## config.mk

```make
export PLATFORM = asap7
export DESIGN_NAME = uart_tx
export DESIGN_NICKNAME = d
export VERILOG_FILES = /design/src/rtl/uart_tx.sv
export SDC_FILE = /design/constraint.sdc
export NUM_CORES = 1
export LEC_CHECK = 0
export ABC_AREA = 1
export BUFFER_PORTS_ARGS = -buffer_cell BUFx4_ASAP7_75t_R
export CORE_MARGIN = 2
export CORE_UTILIZATION = 38
export CORNER = BC
export CTS_CLUSTER_DIAMETER = 10
export DETAILED_ROUTE_END_ITERATION = 7
export GPL_TIMING_DRIVEN = 1
export HOLD_SLACK_MARGIN = 12.0
export PLACE_DENSITY = 0.69
export SLEW_MARGIN = 20
export SYNTH_ARGS = -nofsm -noshare
export SYNTH_HDL_FRONTEND = slang
export SYNTH_SLANG_ARGS = --single-unit
```

## constraint.sdc

```tcl
# times in ps, capacitances in fF
create_clock -name clk -period 240 [get_ports clk]
set_input_delay 24 -clock clk [delete_from_list [all_inputs] [get_ports clk]]
set_output_delay 24 -clock clk [all_outputs]
set_load 1 [all_outputs]
```

## src/rtl/uart_tx.sv

```systemverilog
// UART transmitter: one byte per ready/valid handshake, sent LSB-first with
// start bit, optional odd/even parity and one or two stop bits. Line idles high.
module uart_tx (
  input  logic        clk,
  input  logic        reset,
  input  logic [1:0]  io_config_dataType,
  input  logic        io_config_stopType,
  input  logic [1:0]  io_config_parityType,
  input  logic [19:0] io_config_clockDivider,
  input  logic        io_data_valid,
  output logic        io_data_ready,
  input  logic [7:0]  io_data_bits,
  output logic        io_tx,
  output logic        io_busy
);

  typedef enum logic [2:0] {IDLE, START, DATA, PARITY, STOP} state_t;

  state_t      state_q, state_d;
  logic        tx_q, tx_d;
  logic [19:0] cnt_q, cnt_d;
  logic [2:0]  bit_idx_q, bit_idx_d;
  logic        stop_idx_q, stop_idx_d;
  logic [7:0]  shift_q, shift_d;
  logic        stop_type_q, stop_type_d;
  logic [1:0]  par_type_q, par_type_d;
  logic [19:0] div_q, div_d;

  logic xfer, bit_end, par_en;
  logic unused_data_type;

  // Data width is fixed at 8 bits; the data-type field is accepted but not decoded.
  assign unused_data_type = ^io_config_dataType;

  assign io_data_ready = (state_q == IDLE);
  assign io_busy       = (state_q != IDLE);
  assign io_tx         = tx_q;

  assign xfer    = io_data_valid && (state_q == IDLE);
  assign bit_end = (cnt_q == 20'd0);
  assign par_en  = (par_type_q == 2'd1) || (par_type_q == 2'd2);

  always_comb begin
    state_d     = state_q;
    cnt_d       = cnt_q;
    bit_idx_d   = bit_idx_q;
    stop_idx_d  = stop_idx_q;
    shift_d     = shift_q;
    stop_type_d = stop_type_q;
    par_type_d  = par_type_q;
    div_d       = div_q;

    if (state_q == IDLE) begin
      if (xfer) begin
        state_d     = START;
        shift_d     = io_data_bits;
        stop_type_d = io_config_stopType;
        par_type_d  = io_config_parityType;
        div_d       = io_config_clockDivider;
        cnt_d       = io_config_clockDivider;
        bit_idx_d   = 3'd0;
        stop_idx_d  = 1'b0;
      end
    end else if (!bit_end) begin
      cnt_d = cnt_q - 20'd1;
    end else begin
      // Reload rather than decrement from zero: each bit lasts div+1 cycles.
      cnt_d = div_q;
      case (state_q)
        START: begin
          state_d   = DATA;
          bit_idx_d = 3'd0;
        end
        DATA: begin
          if (bit_idx_q == 3'd7) begin
            state_d    = par_en ? PARITY : STOP;
            stop_idx_d = 1'b0;
          end else begin
            bit_idx_d = bit_idx_q + 3'd1;
          end
        end
        PARITY: begin
          state_d    = STOP;
          stop_idx_d = 1'b0;
        end
        STOP: begin
          if (stop_idx_q == stop_type_q) state_d = IDLE;
          else                           stop_idx_d = 1'b1;
        end
        default: state_d = IDLE;
      endcase
    end

    // Line level is derived from the next state so io_tx stays a plain flop.
    case (state_d)
      START:   tx_d = 1'b0;
      DATA:    tx_d = shift_d[bit_idx_d];
      PARITY:  tx_d = (par_type_q == 2'd2) ? ^shift_q : ~^shift_q;
      default: tx_d = 1'b1;
    endcase
  end

  always_ff @(posedge clk) begin
    if (reset) begin
      state_q     <= IDLE;
      tx_q        <= 1'b1;
      cnt_q       <= 20'd0;
      bit_idx_q   <= 3'd0;
      stop_idx_q  <= 1'b0;
      shift_q     <= 8'd0;
      stop_type_q <= 1'b0;
      par_type_q  <= 2'd0;
      div_q       <= 20'd0;
    end else begin
      state_q     <= state_d;
      tx_q        <= tx_d;
      cnt_q       <= cnt_d;
      bit_idx_q   <= bit_idx_d;
      stop_idx_q  <= stop_idx_d;
      shift_q     <= shift_d;
      stop_type_q <= stop_type_d;
      par_type_q  <= par_type_d;
      div_q       <= div_d;
    end
  end

endmodule

```

# == After elaboration in Yosys (flattened, before gate mapping) ==
# Index checks and enable logic that the tools add are counted.
# word_totals
word_cells,64
register_bits,59
# op_classes
n_mux,27
reduce_logical,11
addsub,2
n_eq_ne,14
magnitude_cmp,1
# ops
operator,count
$mux W20,3
$mux W3,10
$logic_not A20 Y1,1
$sub A20 B1 Y20 const B,1
$mux W8,2
$eq A3 B2 Y1 const B,4
$pmux W3 S4,1
$reduce_xnor A8 Y1,1
$reduce_xor A8 Y1,1
$mux W1,7
$eq A3 B1 Y1 const B,2
$eq A3 B3 Y1 const B,2
$ne A3 B3 Y1 const B,2
$pmux W1 S3,2
$pmux W3 S2,1
$reduce_and A5 Y1,1
$lt A3 B4 Y1 const B,1
$reduce_bool A4 Y1,1
$add A3 B1 Y3 const B,1
$bmux W1 S3,1
$logic_not A3 Y1,1
$reduce_bool A3 Y1,1
$eq A2 B1 Y1 const B,1
$eq A2 B2 Y1 const B,1
other kinds (6),6

# == Longest topological paths before layout ==
# Gate-level depths: netlist of the first run.
# depth
word_depth,9
ltp_mapped,14
depth_no_buf,13

# == Least setup slack after synthesis of the first run ==
# Ideal clock, no wire load.
# synth_timing
path_kind,reg2reg
from,register cnt_q[0]
to,"register tx_q, in the netlist io_tx"
period_less_slack_ps,238.1
t_arrival_ps,223.3
path_buffers,1
path_slack_ps,1.9
path_stages_with_launch,13
t_required_ps,225.2
setup_time_ps,14.8
path_cell_list,DFFHQNx1 -> NAND2x2 -> NOR2x2 -> NAND2x2 -> NOR2x2 -> NAND2x2 -> BUFx6f -> NOR2x1 -> OAI21x1 -> AOI21x1 -> NOR3x1 -> NOR3x1 -> OAI21x1
# synth_between
elab_chain_len,6
# synth_rtl
item,line,text
"start, declared",21,"logic [19:0] cnt_q, cnt_d;"
"start signal, assigned",117,cnt_q <= cnt_d;
$logic_not A20 Y1 *,40,assign bit_end = (cnt_q == 20'd0);
$mux W3,64,end else if (!bit_end) begin
$mux W3,53,if (state_q == IDLE) begin
$bmux W1 S3,97,DATA: tx_d = shift_d[bit_idx_d];
$mux W1 (implied by the code),97,
$pmux W1 S3 *,95,case (state_d)
"end signal, assigned",116,tx_q <= tx_d;
"end, declared",20,"logic tx_q, tx_d;"
# Mark *: on every way between the ends. The rest lies on a longest branch, timed or not. The select of a mux whose other input is x is not followed.
# A chain may end at the register's enable or synchronous reset.

# == Final worst setup path of the first run ==
# layout_timing
from,register state_q[1]
to,output port io_busy
# layout_between
elab_chain_len,1
# layout_rtl
item,line,text
"start, declared",19,"state_t state_q, state_d;"
"start signal, assigned",115,state_q <= state_d;
$reduce_bool A3 Y1,36,assign io_busy = (state_q != IDLE);
"end, declared",14,output logic io_busy
# Every way passes these cells.

==> impl_metrics.csv, run 1 <==
group,metric,value,unit
synth,postSynthAreaPerCell,0.121,sq um
synth,synth_compound_area_share,30.9,%
floorplanning,start_util,39.6,%
timing,relSlewSlack,70.3,%
clock_network,cts_root_buffer,"BUFx4",
clock_network,clkLatencyLatePin,47,ps
setup_path,cp.required,216,ps
placement,io_buffer_count,36,
synth,syn_nets,465,
flow_run,maxCapViolations,0,
drt,wl_m3,534,um
floorplanning,core_area,132,sq um
floorplanning,num_rows,42,
setup_path,reg2reg_from,"cnt_q[4]",
synth,seq_area_frac_synth,33.0,%
timing,setup_tns,0,ps
global_routing,overflow,0,
timing,hold_violations,0,
timing,skew,3.20,ps
run_status,status,"finished, final reports clean",
clock_network,cts_sinks,59,
synth,synth.yosys.warnings,1,
synth,syn_area,52.1,sq um
synth,synth_comb_area_leader,"compound AO/OA/AOI/OAI gates",
worst_hold_path,worstHoldPathCells,3,
drt,drt_iter0_drc,118,
setup_path,endpoint_kind,"output port",
cells_and_area,design_area,64.9,sq um
global_routing,grt.total_usage,5.60,%
power,leakage,42.9,nW
power,p_per_area,19600,mW/mm^2
timing,rsz0062_at_grt,"false",
drt,drt_first_pass_iters,3,
setup_path,worstSetupStartpointType,"flop",
clock_network,cts_max_level,3,
power,peakVddDrop,0.00633,V
timing,fin_crit_sh,96.8,%
synth,postSynthCellCount,429,
setup_path,crit_chain,"AND3x2 -> BUFx10 -> INVx4 -> BUFx3 -> BUFx4",
floorplanning,die_area,247,sq um
setup_path,arrival,208,ps
clock_network,clk_pin_slew,16,ps
cells_and_area,diodes,0,
floorplanning,die_w,15.7,um
setup_path,worstRegToRegCells,11,
timing,min_period,232,ps
synth,post-synth-top-area-fraction,33.0,%
setup_path,rrSetupSlack,11,ps
synth,synth-main-ff-cell,"DFFHQNx1",
synth,async_flop_share,0,%
timing,final_max_slew_viol_count,0,
synth,synthAdderAreaFrac,0,%
cells_and_area,layout-drive-gt1-share,41.2,%
global_routing,grt_max_degree,32,
synth,synthXorXnorAreaFrac,4.93,%
placement,gp_congestion,0.564,
worst_hold_path,hp-class,"input pin to flop",
clock_network,cts.path.max_buffers,2,
synth,synth_area_leader_cell,"DFFHQNx1",
global_routing,grt_pass1_vias,3846,
synth,yosys.cell_count.top_type,"DFFHQNx1",
floorplanning,die_h,15.7,um
cells_and_area,area_growth_syn_to_layout,24.7,%
timing,fmax,4310,MHz
drt,wl,1090,um
timing,worst_pin_slew,95.1,ps
synth,synth_seq_cells,59,
floorplanning,io_pins,39,
clock_network,cts_buffers,9,
drt,wl_m4,80,um
setup_path,crit_slowest_cell,"DFFHQNx1",
setup_path,crit_type,"flop to output port",
drt,wl_m2,426,um
placement,placed_cell_area,59.5,sq um
synth,synth_commonest_cells,"DFFHQNx1, INVx1, AO21x1, NAND2x1, OA21x2",
cells_and_area,fin_nets,563,
drt,vias_per_cell,6.50,
setup_path,critPathMaxFanout,31,
worst_hold_path,hp-start,"io_config_stopType",
synth,synth.distinct_cells,31,
drt,routedWlPerCell,1.78,um
timing,setup_viol,0,
worst_hold_path,min_to,"stop_type_q",
drt,final_antenna_net_count,0,
drt,vias,3999,
placement,hpwl,782,um
global_routing,grt_pass1_wl,1790,um
synth,synth_top_cells_by_area,"DFFHQNx1, OA21x2, AOI21x1",
drt,drc,0,
clock_network,cts_tree,"built",
synth,synthSimpleGateAreaFrac,23.3,%
setup_path,cpPeakStageDelay,48,ps
setup_path,startpoint,"state_q[1]",
setup_path,r2r_end,"io_tx",
-- through the flow --
stage	instances	hold WS, ps	power [mW]	util [%]	setup WS [ps]
final	615	14.2	1.27	49.3	7.75
after global routing	615	12.1	1.31	49.3	0.0493
after CTS	609	12.8	1.27	48.8	0.258
after detailed placement	560	44.8	0.865	45.2	6.29
after global placement	560	44.3	0.862	45.2	8.23
after floorplan	429	30.6	0.783	-	1.91
-- layout by cell type (no fill, tap or decap), types with 2 or more instances in the layout --
| cell | n |
|---|---|
| BUFx3 | 37 |
| AND3x1 | 20 |
| AND4x1 | 2 |
| AOI21x1 | 34 |
| INVx2 | 2 |
| INVx3 | 2 |
| BUFx4f | 2 |
| NAND3x1 | 3 |
| AO21x1 | 44 |
| XNOR2x2 | 3 |
| DFFHQNx1 | 59 |
| AO221x1 | 6 |
| NAND2x1 | 40 |
| NOR2x2 | 2 |
| BUFx4 | 45 |
| BUFx2 | 33 |
| OAI22x1 | 3 |
| INVx1 | 48 |
| OA211x2 | 9 |
| NOR2x1 | 33 |
| XOR2x2 | 13 |
| OAI21x1 | 14 |
| OR4x1 | 3 |
| OA21x2 | 39 |
| BUFx24 | 2 |
| NOR3x1 | 2 |
| NAND2x2 | 4 |
| AND2x2 | 18 |
-- state kept, by name (all words and copies together), names as in the netlist --
register	flops
div_q	20
bit_idx_q	3
shift_q	8
stop_idx_q	1
io_tx	1
state_q	3
stop_type_q	1
cnt_q	20
par_type_q	2
-- timing repair --
action,in CTS,in global routing
cloned,0,1
hold buffers,33,0
pin swaps,0,2
setup buffers,1,5
endpoints found under the setup margin,1,2
endpoints found under the hold margin,23,0
resized for setup,0,3
-- power breakdown --
group / total, mW / leakage [nW] / internal (mW) / switching, mW
Sequential: 0.444 / 9.56 / 0.420 / 0.0242
Clock: 0.396 / 2.05 / 0.250 / 0.147
Combinational: 0.433 / 31.3 / 0.226 / 0.207
Total: 1.27 / 42.9 / 0.896 / 0.378
-- worst max path at each step --
stage               depth (start not counted)  slack [ps]      end
floorplan                                  12           2    io_tx
global placement                           11           8    io_tx
detailed placement                         11           6    io_tx
CTS                                         5         0.3  io_busy
global route                               11        0.05    io_tx
finish                                      5           8  io_busy
-- cells by family (layout without fill, tap and decap cells) --
group,count (synthesis),in the layout
xor gates and xnor gates,16,16
AOI/OAI and AO/OA,151,151
and+or+nand+nor,129,130
buffers and inverters,74,175
DFF,59,59
-- worst max-delay path, delay by kind of cell (launching register included) --
family	cells	cell delay [ps]
DFF	1	48
and+or+nand+nor	1	28
buffers and inverters	4	76
-- layout make-up --
cell class	count	area (sq um)
clock inverters	1	0.0729
well taps	84	2.45
inverters	52	2.38
repair buffers	108	9.67
fillers	687	66.7
clock buffers	14	2.26
flip-flops and latches	59	17.2
multi-input cells	297	30.9
-- per-layer routing --
layer	share of wire (%)	up-vias	track usage, %
M6	0	0	0
M2	39	2157	12.3
M3	49	174	11.1
M4	7.3	43	1.31
M1	-	1625	-
M7	0	-	0
M5	4.8	0	2.58
Note: power is estimated with default switching activity, not from simulation.
==> inputs of run 2 (changes only) <==
--- a/config.mk
+++ b/config.mk
@@ -5,14 +5,14 @@
 export SDC_FILE = /design/constraint.sdc
 export NUM_CORES = 1
 export LEC_CHECK = 0
-export ABC_AREA = 1
+export ABC_AREA = 0
 export BUFFER_PORTS_ARGS = -buffer_cell BUFx4_ASAP7_75t_R
 export CORE_MARGIN = 2
 export CORE_UTILIZATION = 38
 export CORNER = BC
 export CTS_CLUSTER_DIAMETER = 10
 export DETAILED_ROUTE_END_ITERATION = 7
-export GPL_TIMING_DRIVEN = 1
+export GPL_TIMING_DRIVEN = 0
 export HOLD_SLACK_MARGIN = 12.0
 export PLACE_DENSITY = 0.69
 export SLEW_MARGIN = 20
==> run 2 against run 1 <==
  * Highest routed layer unchanged
  * Largest power group unchanged
  * Wire length increased by 5.4%
  * Via count decreased by 0.60%
  * Core utilization decreased by 0.38 points
  * Global-route usage increased by 0.18 points
  * Largest cell class unchanged
  * Critical endpoint is now io_tx
==> impl_metrics.csv, run 2 <==
group,metric,value,unit
cells_and_area,diodes,0,
global_routing,grt_max_degree,11,
floorplanning,io_pins,39,
run_status,status,"finished, final reports clean",
power,leakage,42.0,nW
placement,io_buffer_count,36,
synth,seq_area_frac_synth,33.5,%
worst_hold_path,hp-class,"input pin to flop",
synth,synth_area_leader_cell,"DFFHQNx1",
setup_path,worstSetupStartpointType,"flop",
cells_and_area,mostFrequentLayoutCell,"BUFx2",
synth,syn_nets,432,
global_routing,grt-busiest-layer,"M2",
synth,synth_commonest_cells,"DFFHQNx1, NAND2x1, AO21x1, NOR2x1, OA211x2",
global_routing,grt_pass1_vias,3735,
timing,fmax,4200,MHz
clock_network,cts_tree,"built",
setup_path,crit_chain,"AND4x2 -> AND4x1 -> BUFx6f -> AOI21x1 -> AO211x2 -> OA211x2 -> OR4x1 -> AND3x2",
floorplanning,core_area,131,sq um
floorplanning,die_h,15.6,um
timing,skew,3.21,ps
setup_path,critPathMaxFanout,6,
synth,post-synth-top-area-fraction,33.5,%
clock_network,clkLatencyLatePin,47,ps
synth,synth-main-ff-cell,"DFFHQNx1",
global_routing,overflow,0,
global_routing,m3_usage,11.2,%
cells_and_area,design_area,64.1,sq um
setup_path,reg2reg_from,"cnt_q[10]",
power,power,1.23,mW
flow_run,maxCapViolations,0,
drt,drc,0,
timing,min_period,238,ps
global_routing,grt_pass1_wl,1830,um
timing,fin_ws,1.90,ps
drt,drt_first_pass_iters,4,
drt,vias,3975,
clock_network,cts.path.max_buffers,2,
setup_path,rrSetupSlack,2,ps
cells_and_area,fin_nets,530,
drt,wl,1150,um
cells_and_area,layout-drive-gt1-share,49.9,%
clock_network,cts_sinks,59,
placement,gp_congestion,0.549,
global_routing,use_m4,2.06,%
drt,final_antenna_net_count,0,
synth,async_flop_share,0,%
synth,postSynthCellCount,396,
synth,syn_area,51.4,sq um
setup_path,endpoint_kind,"flop",
floorplanning,num_rows,42,
power,p_per_area,19100,mW/mm^2
cells_and_area,top_regs,"cnt_q: 20 flops, div_q: 20 flops, shift_q: 8 flops",
timing,fin_crit_sh,99.2,%
global_routing,grtUsagem2,13.0,%
clock_network,cts_root_buffer,"BUFx4",
floorplanning,die_w,15.6,um
drt,vias_per_cell,6.82,
timing,worst_pin_slew,47.5,ps
placement,hpwl,808,um
cells_and_area,post-route-util,48.9,%
placement,placed_cell_area,57.5,sq um
worst_hold_path,hp-start,"io_config_parityType[1]",
drt,routedWlPerCell,1.98,um
setup_path,worstRegToRegCells,8,
setup_path,cp.required,285,ps
synth,synth.distinct_cells,39,
synth,postSynthAreaPerCell,0.130,sq um
synth,yosys.cell_count.top_type,"DFFHQNx1",
timing,hold_violations,0,
setup_path,crit_type,"flop to flop",
synth,synth.yosys.warnings,1,
power,peakVddDrop,0.00452,V
timing,setup_viol,0,
setup_path,cpPeakStageDelay,46,ps
worst_hold_path,worstHoldPathCells,3,
floorplanning,start_util,39.2,%
clock_network,cts_buffers,9,
timing,final_max_slew_viol_count,0,
setup_path,r2r_end,"io_tx",
drt,drt_iter0_drc,103,
global_routing,grt.total_usage,5.78,%
cells_and_area,area_growth_syn_to_layout,24.8,%
timing,rsz0062_at_grt,"true",
synth,synth_top_cells_by_area,"DFFHQNx1, NAND2x1, AO21x1",
timing,relSlewSlack,85.2,%
floorplanning,die_area,244,sq um
clock_network,clk_pin_slew,16,ps
clock_network,cts_max_level,3,
placement,pre_cts_slack,-25.1,ps
setup_path,crit_slowest_cell,"DFFHQNx1",
worst_hold_path,min_to,"par_type_q[1]",
cells_and_area,final_cell_mix,"BUFx2, DFFHQNx1, BUFx4",
synth,synth_seq_cells,59,
setup_path,arrival,283,ps
run 2: final cells by class:
type | count | area (sq um)
fill | 660 | 66.9
multi-input combinational | 285 | 31.0
sequential | 59 | 17.2
timing repair buffer | 88 | 7.73
buffer | 29 | 2.64
tap | 84 | 2.45
clock buffer | 14 | 1.97
inverter | 22 | 1.02
clock inverter | 2 | 0.146
run 2: power by group:
| group | internal [mW] | switching, mW |
|---|---|---|
| logic | 0.233 | 0.188 |
| registers | 0.416 | 0.0258 |
| clock network | 0.215 | 0.147 |
run 2: cell families after synthesis:
| logic type | share of synthesized area, % |
|---|---|
| DFF | 33.5 |
| and+or+nand+nor | 26.6 |
| buffers and inverters | 6.84 |
| xor gates and xnor gates | 6.24 |
| AOI/OAI and AO/OA | 26.8 |
run 2: worst max-delay path by stage:
stage                from   endpoint  slack, ps  depth (start not counted)
2_1_floorplan  state_q[0]      io_tx          3                          9
3_3_place_gp   state_q[0]  cnt_q[17]        -25                          8
3_5_place_dp   state_q[0]  cnt_q[17]        -25                          8
4_1_cts        state_q[2]      io_tx          1                         10
5_1_grt          cnt_q[7]      io_tx         -3                          8
6_report        cnt_q[10]      io_tx          2                          8
run 2: layer usage:
| layer | routed length (um) | vias to the layer above | part of all wire (%) |
|---|---|---|---|
| M7 | 0 | - | 0 |
| M6 | 0 | 0 | 0 |
| M5 | 32 | 0 | 2.8 |
| M4 | 101 | 31 | 8.8 |
| M3 | 539 | 230 | 47 |
| M2 | 480 | 2124 | 42 |
| M1 | - | 1590 | - |
run 2: through the flow:
stage	hold slack [ps]	setup TNS, ps	instances
after CTS	13.0	0	575
final	13.6	0	583
after global routing	12.3	-3.16	583
after floorplan	35.1	0	396
after detailed placement	48.1	-320	516
after global placement	47.5	-315	516
run 2: worst max-delay path: cells and delay by family, from the launching register on:
kind | cells | cell delay, ps
AO/OA/AOI/OAI | 3 | 64
buffers and inverters | 1 | 18
flip-flops | 1 | 46
AND/OR/NAND/NOR | 4 | 105
run 2: what timing repair did:
item                       4_1_cts  5_1_grt
setup endpoints to repair       24        6
hold buffers                    32        5
pin swaps                        2        6
cloned                           0        1
setup buffers                   12        2
resized for setup               12        4
hold endpoints to repair        41        5
==> inputs of run 3 (changes only) <==
--- a/config.mk
+++ b/config.mk
@@ -7,6 +7,8 @@
 export LEC_CHECK = 0
 export ABC_AREA = 0
 export BUFFER_PORTS_ARGS = -buffer_cell BUFx4_ASAP7_75t_R
+export CELL_PAD_IN_SITES_DETAIL_PLACEMENT = 1
+export CELL_PAD_IN_SITES_GLOBAL_PLACEMENT = 1
 export CORE_MARGIN = 2
 export CORE_UTILIZATION = 38
 export CORNER = BC
@@ -14,7 +16,7 @@
 export DETAILED_ROUTE_END_ITERATION = 7
 export GPL_TIMING_DRIVEN = 0
 export HOLD_SLACK_MARGIN = 12.0
-export PLACE_DENSITY = 0.69
+export PLACE_DENSITY = 0.78
 export SLEW_MARGIN = 20
 export SYNTH_ARGS = -nofsm -noshare
 export SYNTH_HDL_FRONTEND = slang
==> constraint.sdc (replaced) <==
# times in ps, capacitances in fF
create_clock -name clk -period 250 [get_ports clk]
set_input_delay 25 -clock clk [delete_from_list [all_inputs] [get_ports clk]]
set_output_delay 25 -clock clk [all_outputs]
set_load 1 [all_outputs]
==> run 3 against run 2 <==
  * Sequential cell count did not move
  * Final area fell by 0.61%
  * Highest routed layer unchanged
  * Total power rose by 0.91%
  * Clock power rose by 13%
  * Setup slack gained 3.1 ps
  * Via count rose by 0.28%
  * Critical endpoint unchanged
  * Cell count decreased by 1.0%
==> impl_metrics.csv, run 3 (synthesized netlist as in run 2, its figures left out) <==
group,metric,value,unit
run_status,status,"finished, final reports clean",
floorplanning,core_area,131,sq um
setup_path,r2r_end,"io_tx",
worst_hold_path,worstHoldPathCells,3,
floorplanning,io_pins,39,
cells_and_area,fillCellCount,887,
global_routing,grt_pass1_vias,3797,
flow_run,maxCapViolations,0,
cells_and_area,area_growth_syn_to_layout,24.0,%
floorplanning,num_rows,42,
global_routing,grt_max_degree,11,
floorplanning,die_h,15.6,um
global_routing,grt.total_usage,6.14,%
placement,dp_cells,516,
placement,hpwl,877,um
cells_and_area,diodes,0,
clock_network,cts_tree,"built",
timing,final_max_slew_viol_count,0,
setup_path,cp_num_buf_inv,4,
cells_and_area,layout-drive-gt1-share,48.9,%
setup_path,crit_slowest_cell,"DFFHQNx1",
setup_path,worstSetupStartpointType,"flop",
setup_path,reg2reg_from,"state_q[2]",
setup_path,critPathMaxFanout,10,
cells_and_area,final_cell_mix,"DFFHQNx1, BUFx2, BUFx4",
floorplanning,die_area,244,sq um
global_routing,grt_pass1_wl,1910,um
timing,setup_tns,0,ps
clock_network,cts_buffers,9,
setup_path,crit_top_cell,"BUFx6f",
drt,vias_per_cell,6.91,
setup_path,cpPeakStageDelay,39,ps
setup_path,crit_chain,"BUFx6f -> AND3x1 -> BUFx6f -> INVx5 -> OR2x2 -> BUFx6f -> AND3x2 -> AO22x2 -> OA211x2 -> OR4x1 -> AND3x2",
setup_path,worstRegToRegCells,11,
drt,wl,1260,um
timing,rsz0062_at_grt,"false",
cells_and_area,mostFrequentLayoutCell,"DFFHQNx1",
timing,min_period,245,ps
setup_path,crit_type,"flop to flop",
drt,routedWlPerCell,2.18,um
clock_network,cts_root_buffer,"BUFx4",
drt,drt_first_pass_iters,4,
drt,vias,3986,
setup_path,cp.required,294,ps
cells_and_area,post-route-util,48.6,%
timing,setup_viol,0,
worst_hold_path,hp-class,"input pin to flop",
drt,drt_iter0_drc,110,
clock_network,cts.path.max_buffers,2,
power,leakage,41.5,nW
cells_and_area,finalNonFillerCells,577,
timing,fmax,4080,MHz
timing,relSlewSlack,85.2,%
setup_path,endpoint_kind,"flop",
timing,skew,3.74,ps
floorplanning,die_w,15.6,um
clock_network,cts_max_level,3,
floorplanning,start_util,39.2,%
placement,io_buffer_count,36,
setup_path,arrival,289,ps
cells_and_area,fin_nets,524,
power,power,1.24,mW
timing,hold_violations,0,
clock_network,clk_pin_slew,14,ps
global_routing,overflow,0,
worst_hold_path,hp-start,"io_data_bits[1]",
drt,drc,0,
clock_network,cts_sinks,59,
clock_network,clkLatencyLatePin,47,ps
timing,worst_pin_slew,47.4,ps
worst_hold_path,min_to,"shift_q[1]",
setup_path,path_delay_family,"simple AND/OR/NAND/NOR gates",
setup_path,rrSetupSlack,5,ps
power,peakVddDrop,0.00555,V
drt,final_antenna_net_count,0,
power,p_per_area,19400,mW/mm^2
timing,fin_crit_sh,98.0,%
cells_and_area,top_regs,"cnt_q: 20 flops, div_q: 20 flops, shift_q: 8 flops",
placement,gp_congestion,0.548,
[run 3: tightest hold or removal path, delay by kind of cell]
kind            cells  cell delay, ps
simple gates        1              14
buf+inv             1              15
compound gates      1              17
[run 3: worst max-delay path by stage]
| stage | start | endpoint | slack (ps) | cells after the start |
|---|---|---|---|---|
| 2_1_floorplan | state_q[0] | io_tx | 13 | 9 |
| 3_3_place_gp | state_q[0] | cnt_q[17] | -17 | 8 |
| 3_5_place_dp | state_q[0] | cnt_q[17] | -18 | 8 |
| 4_1_cts | cnt_q[9] | io_tx | 0.2 | 8 |
| 5_1_grt | state_q[0] | io_tx | 0.02 | 9 |
| 6_report | state_q[2] | io_tx | 5 | 11 |
[run 3: repair_timing]
action                                  4_1_cts  5_1_grt
hold buffers                                 29        1
pin swaps                                     0        3
endpoints found under the setup margin       17        9
gates cloned                                  0        1
gates resized for setup                       6        2
setup buffers                                 2       12
hold endpoints to repair                     35        1
[run 3: layout make-up]
cell class                      instances  area, sq um  area share (%)
Timing Repair Buffer                   80         7.09            11.1
Clock buffer                           16         2.57            4.03
Sequential cell                        59         17.2            27.0
Buffer                                 30         2.58            4.05
Tap cell                               84         2.45            3.84
Inverter                               22         1.02            1.60
Multi-Input combinational cell        286         30.8            48.3
[run 3: metrics by stage]
stage / setup slack [ps] / cell area (sq um) / hold WS, ps
after floorplan: 13.4 / 51.4 / 36.1
after global placement: -16.6 / 57.5 / 47.5
after detailed placement: -18.2 / 57.5 / 47.8
after CTS: 0.162 / 62.4 / 12.0
after global routing: 0.0195 / 63.7 / 12.0
final: 5.01 / 63.7 / 13.5
[run 3: layer usage]
metal	wire length (um)	GRT usage, %	up-vias
M5	38	2.16	0
M4	108	2.17	31
M6	0	0	0
M2	499	13.0	2178
M7	0	0	-
M3	611	12.5	195
M1	-	-	1582
[run 3: where the power goes]
group / internal (mW) / total, mW / leakage (nW) / switching, mW
logic: 0.223 / 0.401 / 29.6 / 0.179
clock network: 0.269 / 0.408 / 2.27 / 0.138
registers: 0.399 / 0.427 / 9.58 / 0.0283
